==> config.mk <==
export PLATFORM = ihp-sg13g2
export DESIGN_NAME = btn_repeat_ctrl
export DESIGN_NICKNAME = d
export VERILOG_FILES = /design/src/rtl/btn_repeat_ctrl.sv
export SDC_FILE = /design/constraint.sdc
export NUM_CORES = 1
export LEC_CHECK = 0
export ABC_AREA = 1
export BUFFER_PORTS_ARGS = -buffer_cell sg13g2_buf_2
export CAP_MARGIN = 15
export CORE_UTILIZATION = 40
export CTS_CLUSTER_DIAMETER = 50
export DETAILED_ROUTE_END_ITERATION = 8
export PLACE_DENSITY_LB_ADDON = 0.1
export SLEW_MARGIN = 0
export SYNTH_ARGS = -nofsm -noshare
export SYNTH_HDL_FRONTEND = slang
export SYNTH_SLANG_ARGS = --single-unit
==> constraint.sdc <==
create_clock -name clk -period 7 [get_ports clk]
set_clock_uncertainty 0.2 [all_clocks]
set_input_delay 0.35 -clock clk [delete_from_list [all_inputs] [get_ports clk]]
set_output_delay 0.35 -clock clk [all_outputs]
set_load 0.005 [all_outputs]
==> src/rtl/btn_repeat_ctrl.sv <==
// Four-button input conditioner: 2-FF sync, counter debounce, press pulse and
// optional auto-repeat per button, with simultaneous left+right pulses suppressed.
module btn_repeat_ctrl #(
    parameter int unsigned DEBOUNCE_CYCLES = 500000,
    parameter int unsigned REPEAT_DELAY    = 15000000,
    parameter int unsigned REPEAT_PERIOD   = 5000000,
    parameter logic [3:0]  REPEAT_MASK     = 4'b0111,
    parameter int unsigned CNT_W           = 25
) (
    input  logic       clk,
    input  logic       reset,
    input  logic [3:0] btn_in,
    output logic [3:0] btn_pulse,
    output logic [3:0] btn_level
);

    localparam logic [CNT_W-1:0] DB_LAST     = CNT_W'(DEBOUNCE_CYCLES - 1);
    localparam logic [CNT_W-1:0] DELAY_LAST  = CNT_W'(REPEAT_DELAY - 1);
    localparam logic [CNT_W-1:0] PERIOD_LAST = CNT_W'(REPEAT_PERIOD - 1);
    localparam logic [CNT_W-1:0] CNT_ONE     = CNT_W'(1);

    typedef enum logic [2:0] {
        IDLE,
        PRESS_DB,
        HELD_DELAY,
        HELD_REPEAT,
        RELEASE_DB
    } state_t;

    logic [3:0] sync1_q;
    logic [3:0] sync2_q;
    logic [3:0] raw_pulse;
    logic [3:0] level_vec;
    logic [3:0] pulse_q;

    always_ff @(posedge clk or posedge reset) begin
        if (reset) begin
            sync1_q <= '0;
            sync2_q <= '0;
        end else begin
            sync1_q <= btn_in;
            sync2_q <= sync1_q;
        end
    end

    for (genvar gi = 0; gi < 4; gi++) begin : g_btn
        state_t           state_q, state_d;
        logic [CNT_W-1:0] timer_q, timer_d;
        logic             level_q, level_d;
        logic             raw_d;
        logic             s;

        assign s = sync2_q[gi];

        always_ff @(posedge clk or posedge reset) begin
            if (reset) begin
                state_q <= IDLE;
                timer_q <= '0;
                level_q <= 1'b0;
            end else begin
                state_q <= state_d;
                timer_q <= timer_d;
                level_q <= level_d;
            end
        end

        always_comb begin
            state_d = state_q;
            timer_d = timer_q;
            level_d = level_q;
            raw_d   = 1'b0;
            unique case (state_q)
                IDLE: begin
                    if (s) begin
                        state_d = PRESS_DB;
                        timer_d = '0;
                    end
                end
                PRESS_DB: begin
                    if (!s) begin
                        state_d = IDLE;
                    end else if (timer_q == DB_LAST) begin
                        state_d = HELD_DELAY;
                        timer_d = '0;
                        level_d = 1'b1;
                        raw_d   = 1'b1;
                    end else begin
                        timer_d = timer_q + CNT_ONE;
                    end
                end
                HELD_DELAY: begin
                    if (!s) begin
                        state_d = RELEASE_DB;
                        timer_d = '0;
                    end else if (REPEAT_MASK[gi] && (timer_q == DELAY_LAST)) begin
                        state_d = HELD_REPEAT;
                        timer_d = '0;
                        raw_d   = 1'b1;
                    end else if (timer_q != DELAY_LAST) begin
                        // Masked buttons park here with the timer pinned at the delay limit.
                        timer_d = timer_q + CNT_ONE;
                    end
                end
                HELD_REPEAT: begin
                    if (!s) begin
                        state_d = RELEASE_DB;
                        timer_d = '0;
                    end else if (timer_q == PERIOD_LAST) begin
                        timer_d = '0;
                        raw_d   = 1'b1;
                    end else begin
                        timer_d = timer_q + CNT_ONE;
                    end
                end
                RELEASE_DB: begin
                    // A release glitch returns to the hold phase silently and restarts the delay.
                    if (s) begin
                        state_d = HELD_DELAY;
                        timer_d = '0;
                    end else if (timer_q == DB_LAST) begin
                        state_d = IDLE;
                        level_d = 1'b0;
                    end else begin
                        timer_d = timer_q + CNT_ONE;
                    end
                end
                default: begin
                    state_d = IDLE;
                    timer_d = '0;
                    level_d = 1'b0;
                end
            endcase
        end

        assign raw_pulse[gi] = raw_d;
        assign level_vec[gi] = level_q;
    end

    // Opposing moves in the same cycle cancel; down/rotate pass regardless.
    always_ff @(posedge clk or posedge reset) begin
        if (reset) begin
            pulse_q <= '0;
        end else if (raw_pulse[0] && raw_pulse[1]) begin
            pulse_q <= {raw_pulse[3:2], 2'b00};
        end else begin
            pulse_q <= raw_pulse;
        end
    end

    assign btn_pulse = pulse_q;
    assign btn_level = level_vec;

endmodule
==> impl_metrics.tcl, run 1 <==
set metrics [dict create \
    clk_latency_ns 0.37 \
    power_w 0.00254 \
    reg2reg_to "g_btn[0].timer_q[14]" \
    cap_violations 0 \
    switching_share_pct 25.0 \
    ys_ff_latch 128 \
    syn_area_um2 13600 \
    ys_warn_count 1 \
    period_minus_slack_ns 1.98 \
    p_leak_nw 1190 \
    gp_congestion 0.464 \
    crit_path_max_fanout 8 \
    p_int_w 0.00190 \
    synthDistinctLibCells 35 \
    cts.clk_slew.worst_paths_ns 0.02 \
    drtIter0Drc 240 \
    crit_path_start_kind "register" \
    cp.required_ns 7.05 \
    grt_first_pass_wirelength_um 40100 \
    hpwl_um 18000 \
    cts_tree "done" \
    wirelength_metal2_um 12300 \
    ant_nets 0 \
    nWellTaps 0 \
    rr_worst_depth 11 \
    wl_per_cell_um 21.9 \
    crit_type "reg2reg" \
    clockBufferDepth 3 \
    min-delay-start "g_btn[3].timer_q[10]" \
    worst_slew_pin_slew_ns 0.449 \
    arrival_ns 2.03 \
    num_rows 48 \
    grt_overflow 0 \
    finalWirelength_um 23900 \
    maxSlewHeadroom_pct 82.1 \
    antenna_found_initial 0 \
    min_period_over_period_pct 28.4 \
    fanout_violations 1 \
    yosysSeqAreaShare_pct 46.1 \
    die_y_um 220 \
    combPwrFrac_pct 18.0 \
    status "complete, but fails checks" \
    synth_top_flop_cell "dfrbpq_1" \
    max_freq_mhz 504 \
    clkPwrFrac_pct 37.5 \
    hold_viol 0 \
    grt_max_degree 17 \
    cts_buffers 49 \
    grt_pass1_vias 6910 \
    die_x_um 220 \
    syn2layout_area_growth_pct 12.7 \
    synth_nets 1023 \
    p_per_area_nw_per_um2 165 \
    die_area_um2 48200 \
    drtPass1Iterations 4 \
    maxSlewViolCount 0 \
    holdCritPathClass "reg2reg" \
    end_kind "register" \
    core_area_um2 33400 \
    num_vias 6657 \
    cts_sinks 128 \
    rsz0062_at_grt "no" \
    wl_metal4_um 294 \
    grtUsageTotal_pct 6.88 \
    cts_resized 0 \
    p_sw_w 0.000634 \
    io_buffer_count 13 \
    drc 0 \
    start_util_pct 40.8 \
    io_pins 14 \
    htree_levels 5 \
    synth_cells 1017 \
    reg2reg_from "g_btn[0].timer_q[7]" \
    via_per_inst 6.10 \
    nets 1099 \
    min_to "g_btn[3].timer_q[10]" \
    drive_gt1_share_pct 10.3 \
    ir_drop_mv 2.96 \
    seq_power_share_pct 44.5 \
    violations "fanout limit" \
    clockRootBuffer "buf_8" \
    finalSetupViolations 0 \
    wl_metal3_um 11300 \
    whs_path_depth 2 \
    synth.avg_cell_area_um2 13.4 \
    tns_ns 0 \
    n_antenna_cell 0 \
    r2r_setup_slack_ns 5.02 \
]
[power by group through the flow]
stage               registers [W]  logic [W]  clock network (W)
global placement          0.00114   0.000461                  0
floorplan                 0.00112   0.000355                  0
finish                    0.00113   0.000456           0.000953
global route              0.00114   0.000528            0.00100
detailed placement        0.00114   0.000454                  0
CTS                       0.00113   0.000461           0.000965
[worst max path at each step]
stage,to,depth (start not counted),from
6_report,g_btn[0].timer_q[14],11,g_btn[0].timer_q[7]
5_1_grt,g_btn[0].timer_q[6],11,g_btn[0].timer_q[23]
4_1_cts,g_btn[0].timer_q[14],11,g_btn[0].timer_q[7]
3_5_place_dp,g_btn[1].state_q[0],8,reset
3_3_place_gp,g_btn[1].state_q[1],8,reset
2_1_floorplan,btn_pulse[0],1,reset
[layout by cell type, fill, tap and decap left out, types with 10 or more instances in the layout]
| cell type | netlist | routed |
|---|---|---|
| nand2b_1 | 13 | 13 |
| buf_1 | 13 | 30 |
| dfrbpq_1 | 128 | 128 |
| and3_1 | 10 | 10 |
| nand3_1 | 74 | 74 |
| buf_2 | 7 | 13 |
| nand2_1 | 155 | 155 |
| a21oi_1 | 62 | 62 |
| nor2b_1 | 19 | 19 |
| nand4_1 | 26 | 26 |
| inv_1 | 150 | 150 |
| buf_8 | 0 | 33 |
| nor2_2 | 10 | 10 |
| inv_2 | 11 | 11 |
| nor3_1 | 78 | 78 |
| nor3_2 | 11 | 11 |
| o21ai_1 | 51 | 51 |
| nor2_1 | 136 | 136 |
| nor4_1 | 11 | 11 |
| buf_16 | 0 | 16 |
[synth_stat cells (7+ instances only)]
cell type | instances | area share (%)
nand2_1 | 155 | 8.3
a22oi_1 | 7 | 0.56
nand3_1 | 74 | 4.9
and3_1 | 10 | 0.93
nor3_1 | 78 | 5.2
nor4_1 | 11 | 0.88
xnor2_1 | 7 | 0.75
inv_1 | 150 | 6.0
o21ai_1 | 51 | 3.4
a21oi_1 | 62 | 4.1
buf_1 | 13 | 0.69
inv_2 | 11 | 0.59
nand2b_1 | 13 | 0.87
nor3_2 | 11 | 1.3
nand2_2 | 8 | 0.64
nor2_1 | 136 | 7.2
buf_2 | 7 | 0.47
nor2_2 | 10 | 0.80
dfrbpq_1 | 128 | 46
nor2b_1 | 19 | 1.3
nand4_1 | 26 | 2.1
[sequential cells by signal, summed over array words and instances (netlist names)]
name,cells
g_btn.state_q,12
btn_pulse,4
g_btn.timer_q,100
sync1_q,4
g_btn.level_q,4
sync2_q,4
[per-stage QoR]
step           hold slack, ns  instances  utilization, %  setup slack [ns]  area (µm²)
3_5_place_dp          -0.0137       1034            41.1              4.92       13700
2_1_floorplan         -0.0164       1017               -              4.05       13600
4_1_cts                0.0870       1091            46.0              4.99       15300
5_1_grt                0.0949       1091            46.0              4.79       15300
3_3_place_gp          -0.0158       1034            41.1              4.97       13700
6_report               0.0844       1091            46.0              5.02       15300
[per-layer routing]
| metal | up-vias | share of wire (%) | global-route usage, % |
|---|---|---|---|
| Metal2 | 3024 | 52 | 16.0 |
| Metal3 | 69 | 47 | 11.9 |
| Metal4 | 0 | 1.2 | 0 |
| Metal1 | 3564 | - | - |
| Metal5 | - | 0 | 0 |
[what timing repair did]
item	CTS	global route
endpoints found under the setup margin	0	0
hold buffers	8	0
setup buffers	0	0
endpoints found under the hold margin	8	0
[final cells by class]
class                   instances  area, µm²
fillers                      2065      18000
flip-flops and latches        128       6270
multi-input cells             698       6150
clock buffers                  49       1500
inverters                     165        947
repair buffers                 51        466
[worst max-delay path, stage by stage, from the launching register on]
cell	delay (ns)
dfrbpq_1	0.18
inv_1	0.10
nand3_1	0.15
nor3_1	0.16
nand2_1	0.14
inv_1	0.09
a21oi_1	0.28
buf_1	0.20
buf_1	0.15
nand3_1	0.09
o21ai_1	0.07
nor2b_1	0.05
[kinds of logic (layout without fill, tap and decap cells)]
| logic type | after synthesis | count (layout) | synth area share [%] |
|---|---|---|---|
| flip-flops | 128 | 128 | 46.1 |
| AND/OR/NAND/NOR | 566 | 566 | 35.8 |
| AO/OA/AOI/OAI | 123 | 123 | 8.38 |
| XOR/XNOR | 8 | 8 | 0.853 |
| buffers and inverters | 191 | 265 | 8.75 |
| multiplexers | 1 | 1 | 0.133 |
No activity file was read; power rests on OpenSTA's default activity.
==> inputs of run 2 (changes only) <==
- ABC_AREA: 1 -> 0
- clock period: 7 -> 1.7 ns (I/O delays scaled with it)
==> impl_metrics.tcl, run 2 <==
set metrics [dict create \
    status "complete, but fails checks" \
    violations "hold timing, fanout limit" \
    crit_type "reg2reg" \
    regMostFlops "g_btn.timer_q" \
    htree_levels 5 \
    io_buffer_count 13 \
    synth.avg_cell_area_um2 14.6 \
    ys_warn_count 1 \
    holdWs_ns -0.00406 \
    clockRootBuffer "buf_8" \
    syn_area_um2 14600 \
    maxSlewViolCount 0 \
    cts_tree "done" \
    crit_path_start_kind "register" \
    ys_ff_latch 128 \
    synth_nets 1005 \
    min-delay-start "sync1_q[3]" \
    gp_congestion 0.459 \
    arrival_ns 1.71 \
    finalSetupViolations 0 \
    io_pins 14 \
    crit_buf_inv 1 \
    end_kind "register" \
    die_y_um 226 \
    crit_path_max_fanout 5 \
    syn2layout_area_growth_pct 19.8 \
    largestRegisters "g_btn.timer_q: 100 flops, g_btn.state_q: 12 flops" \
    fill_cells 2106 \
    nets 1193 \
    synth_area_leaders "dfrbpq_1, nor2_1, nand4_1" \
    synth_cells 999 \
    crit_chain "nor3_2, nand4_1, buf_2, or4_2, nand3_1, or3_2, a21oi_1" \
    reg2reg_to "g_btn[1].timer_q[10]" \
    min_period_over_period_pct 98.9 \
    finalWirelength_um 28100 \
    max_freq_mhz 595 \
    grt_overflow 0 \
    final_cell_mix "buf_1, dfrbpq_1, nor2_1" \
    num_vias 7568 \
    grt_pass1_vias 7649 \
    wl_metal4_um 717 \
    synth_common_cells "dfrbpq_1, nor2_1, nand2_1" \
    die_x_um 226 \
    synth_top_area_cell "dfrbpq_1" \
    synth_top_flop_cell "dfrbpq_1" \
    antenna_found_initial 0 \
    clockBufferDepth 3 \
    nWellTaps 0 \
    clk_latency_ns 0.37 \
    crit_slowest_cell "or4_2" \
    drtIter0Drc 397 \
    cts_buffers 49 \
    core_area_um2 36000 \
    hpwl_um 21000 \
    whs_path_depth 0 \
    power_w 0.00838 \
    yosysSeqAreaShare_pct 42.9 \
    r2r_setup_slack_ns 0.02 \
    synthDistinctLibCells 33 \
    rr_worst_depth 7 \
    reg2reg_from "g_btn[1].timer_q[12]" \
    holdCritPathClass "reg2reg" \
    fanout_violations 1 \
    cap_violations 0 \
    startpoint "g_btn[1].timer_q[12]" \
    synth_most_common_cell "dfrbpq_1" \
    placed_cell_area_um2 15400 \
    worst_slew_pin_slew_ns 0.422 \
    cts.clk_slew.worst_paths_ns 0.02 \
    design_area_um2 17500 \
    ant_nets 0 \
    p_per_area_nw_per_um2 478 \
    grtUsageTotal_pct 7.33 \
    via_per_inst 6.39 \
    num_rows 50 \
    min_to "sync2_q[3]" \
    drtPass1Iterations 5 \
    cp.required_ns 1.73 \
    p_leak_nw 1250 \
    hold_viol 1 \
    rsz0062_at_grt "yes" \
    final_common_cell "buf_1" \
    start_util_pct 40.6 \
    wirelength_metal2_um 14500 \
    drc 0 \
    slowest_delay_ns 0.30 \
    period_minus_slack_ns 1.68 \
    n_antenna_cell 0 \
    grt_first_pass_wirelength_um 45100 \
    wl_metal3_um 12800 \
    largest_register_ffs 100 \
    maxSlewHeadroom_pct 83.2 \
    grt_max_degree 17 \
    ir_drop_mv 8.28 \
    synthDominantCellAreaShare_pct 42.9 \
    cts_sinks 128 \
    tns_ns 0 \
    drive_gt1_share_pct 12.8 \
    die_area_um2 51200 \
    wl_per_cell_um 23.7 \
    crit_family "simple AND/OR/NAND/NOR gates" \
]
run 2: routing by layer:
metal / vias up / share of wire [%] / GRT usage, %
Metal5: - / 0 / 0
Metal3: 154 / 46 / 12.3
Metal4: 0 / 2.6 / 0.0684
Metal1: 3946 / - / -
Metal2: 3468 / 52 / 17.5
run 2: layout make-up:
cell class / instances / area (µm²) / area share (%)
timing repair buffer: 229 / 1970 / 11.2
inverter: 45 / 247 / 1.41
multi-input combinational: 734 / 7530 / 42.9
sequential: 128 / 6280 / 35.8
clock buffer: 49 / 1500 / 8.58
run 2: how the worst max path moves through the flow:
stage,end,cells past startpoint
CTS,g_btn[2].timer_q[18],7
global placement,g_btn[0].timer_q[11],6
detailed placement,g_btn[2].timer_q[14],7
floorplan,g_btn[1].timer_q[10],10
finish,g_btn[1].timer_q[10],7
global route,g_btn[1].timer_q[8],7
run 2: kinds of logic after synthesis:
| group | Yosys count | share of synthesized area (%) |
|---|---|---|
| flops | 128 | 42.9 |
| xor+xnor | 60 | 5.95 |
| compound gates | 152 | 10.6 |
| buf+inv | 137 | 6.91 |
| simple gates | 522 | 33.7 |
run 2: metrics by stage:
stage,util (%),cells,worst slack (ns)
after floorplan,-,999,0.0831
after global placement,42.6,1096,-0.0504
after detailed placement,42.6,1096,-0.0361
after CTS,47.5,1162,-0.0342
after global routing,48.7,1185,-0.0480
final,48.7,1185,0.0195
run 2: report_power, final:
part	switching (W)	internal [W]	total, W
combinational	0.000184	0.000114	0.000298
sequential	0.0000256	0.00413	0.00416
clock	0.00113	0.00278	0.00392
total	0.00134	0.00703	0.00838
run 2: what timing repair did:
item	in CTS	in global routing
hold endpoints to repair	28	0
pin swaps	4	30
gates resized for setup	1	43
endpoints found under the setup margin	19	92
setup buffers	5	23
hold buffers	12	0
==> inputs of run 3 (changes only) <==
- CORE_ASPECT_RATIO: unset -> 1.4
==> impl_metrics.tcl, run 3 (same netlist as run 2, synthesis figures left out) <==
set metrics [dict create \
    cts_tree "done" \
    crit_path_max_fanout 4 \
    drtIter0Drc 462 \
    maxSlewHeadroom_pct 88.5 \
    grt_overflow 0 \
    hpwl_um 22200 \
    drtPass1Iterations 4 \
    drive_gt1_share_pct 13.2 \
    clk_latency_ns 0.37 \
    die_y_um 261 \
    clockRootBuffer "buf_8" \
    largestRegisters "g_btn.timer_q: 100 flops, g_btn.state_q: 12 flops" \
    final_cell_mix "buf_1, dfrbpq_1, nor2_1" \
    design_area_um2 17900 \
    syn2layout_area_growth_pct 22.2 \
    clockBufferDepth 3 \
    grt_pass1_vias 7602 \
    crit_path_start_kind "register" \
    crit_type "reg2reg" \
    num_vias 7730 \
    period_minus_slack_ns 1.66 \
    cp.required_ns 1.75 \
    largest_register_ffs 100 \
    end_kind "register" \
    status "complete, but fails checks" \
    cts.clk_slew.worst_paths_ns 0.02 \
    die_area_um2 51400 \
    rsz0062_at_grt "yes" \
    placed_cell_area_um2 15600 \
    io_buffer_count 13 \
    finalSetupViolations 0 \
    htree_levels 5 \
    nets 1228 \
    fill_cells 2152 \
    maxSlewViolCount 0 \
    final_common_cell "buf_1" \
    holdCritPathClass "reg2reg" \
    worst_slew_pin_slew_ns 0.287 \
    postLayoutCoreUtil_pct 49.7 \
    finalWirelength_um 29500 \
    n_antenna_cell 0 \
    fanout_violations 1 \
    post-place-ws_ns -0.127 \
    arrival_ns 1.71 \
    holdWs_ns -0.00161 \
    grtUsageTotal_pct 7.67 \
    p_per_area_nw_per_um2 470 \
    core_area_um2 36000 \
    grt_first_pass_wirelength_um 47200 \
    min_period_over_period_pct 97.8 \
    grt_max_degree 17 \
    ant_nets 0 \
    via_per_inst 6.34 \
    nWellTaps 0 \
    drc 0 \
    cts_sinks 128 \
    start_util_pct 40.7 \
    max_freq_mhz 602 \
    gp_congestion 0.457 \
    cts_buffers 49 \
    wl_per_cell_um 24.2 \
    hold_viol 1 \
    die_x_um 197 \
    io_pins 14 \
    p_leak_nw 1220 \
    regMostFlops "g_btn.timer_q" \
    tns_ns 0 \
    antenna_found_initial 0 \
    cap_violations 0 \
    ir_drop_mv 6.99 \
    violations "hold timing, fanout limit" \
    fin_ws_ns 0.0378 \
    num_rows 59 \
]
-- run 3: cell count changes in the layout (fill, tap and decap cells not counted), sizes merged --
cell,delta
buf,+35
-- run 3: metrics by stage --
stage	power [W]	cells
global placement	0.00449	1119
CTS	0.00845	1182
detailed placement	0.00449	1119
finish	0.00840	1220
global route	0.00867	1220
floorplan	0.00437	999
-- run 3: per-layer routing --
| metal | up-vias | routed length [µm] | share of wire (%) | track usage [%] |
|---|---|---|---|---|
| Metal5 | - | 0 | 0 | 0 |
| Metal3 | 189 | 11500 | 39 | 10.9 |
| Metal4 | 0 | 1010 | 3.4 | 0.205 |
| Metal2 | 3512 | 17000 | 58 | 20.7 |
| Metal1 | 4029 | - | - | - |
-- run 3: final timing paths --
check	startpoint	to	slack, ns	cells after the start
max in group asynchronous	reset	g_btn[0].state_q[0]	0.63	5
worst max-delay path	g_btn[1].timer_q[3]	g_btn[1].timer_q[15]	0.04	9
worst min register to register	sync1_q[3]	sync2_q[3]	-0.002	0
worst max register to register	g_btn[1].timer_q[3]	g_btn[1].timer_q[15]	0.04	9
worst min-delay path	sync1_q[3]	sync2_q[3]	-0.002	0
min in group asynchronous	reset	g_btn[1].timer_q[7]	0.30	4
-- run 3: power breakdown --
part,internal (W),switching [W]
Sequential,0.00414,0.0000223
Combinational,0.000127,0.000197
Clock,0.00278,0.00114
-- run 3: critical path: stages, from the launching register on --
cell and delay, ns:
dfrbpq_2 0.19, and4_2 0.23, nand3b_1 0.17, buf_1 0.12, nor4_2 0.14, buf_2 0.12
o21ai_1 0.06, a221oi_1 0.15, buf_2 0.13, nor2_2 0.04
-- run 3: timing repair --
item / in CTS / in global routing
pin swaps: 1 / 44
hold buffers: 12 / 0
setup buffers: 2 / 38
endpoints found under the setup margin: 13 / 93
hold endpoints to repair: 20 / 0
gates resized for setup: 5 / 49
-- run 3: layout make-up --
| cell class | instances | area [µm²] | share of cell area, % |
|---|---|---|---|
| Multi-Input combinational cell | 734 | 7560 | 42.3 |
| Sequential cell | 128 | 6290 | 35.2 |
| Timing Repair Buffer | 264 | 2280 | 12.8 |
| Clock buffer | 49 | 1500 | 8.41 |
| Inverter | 45 | 247 | 1.38 |
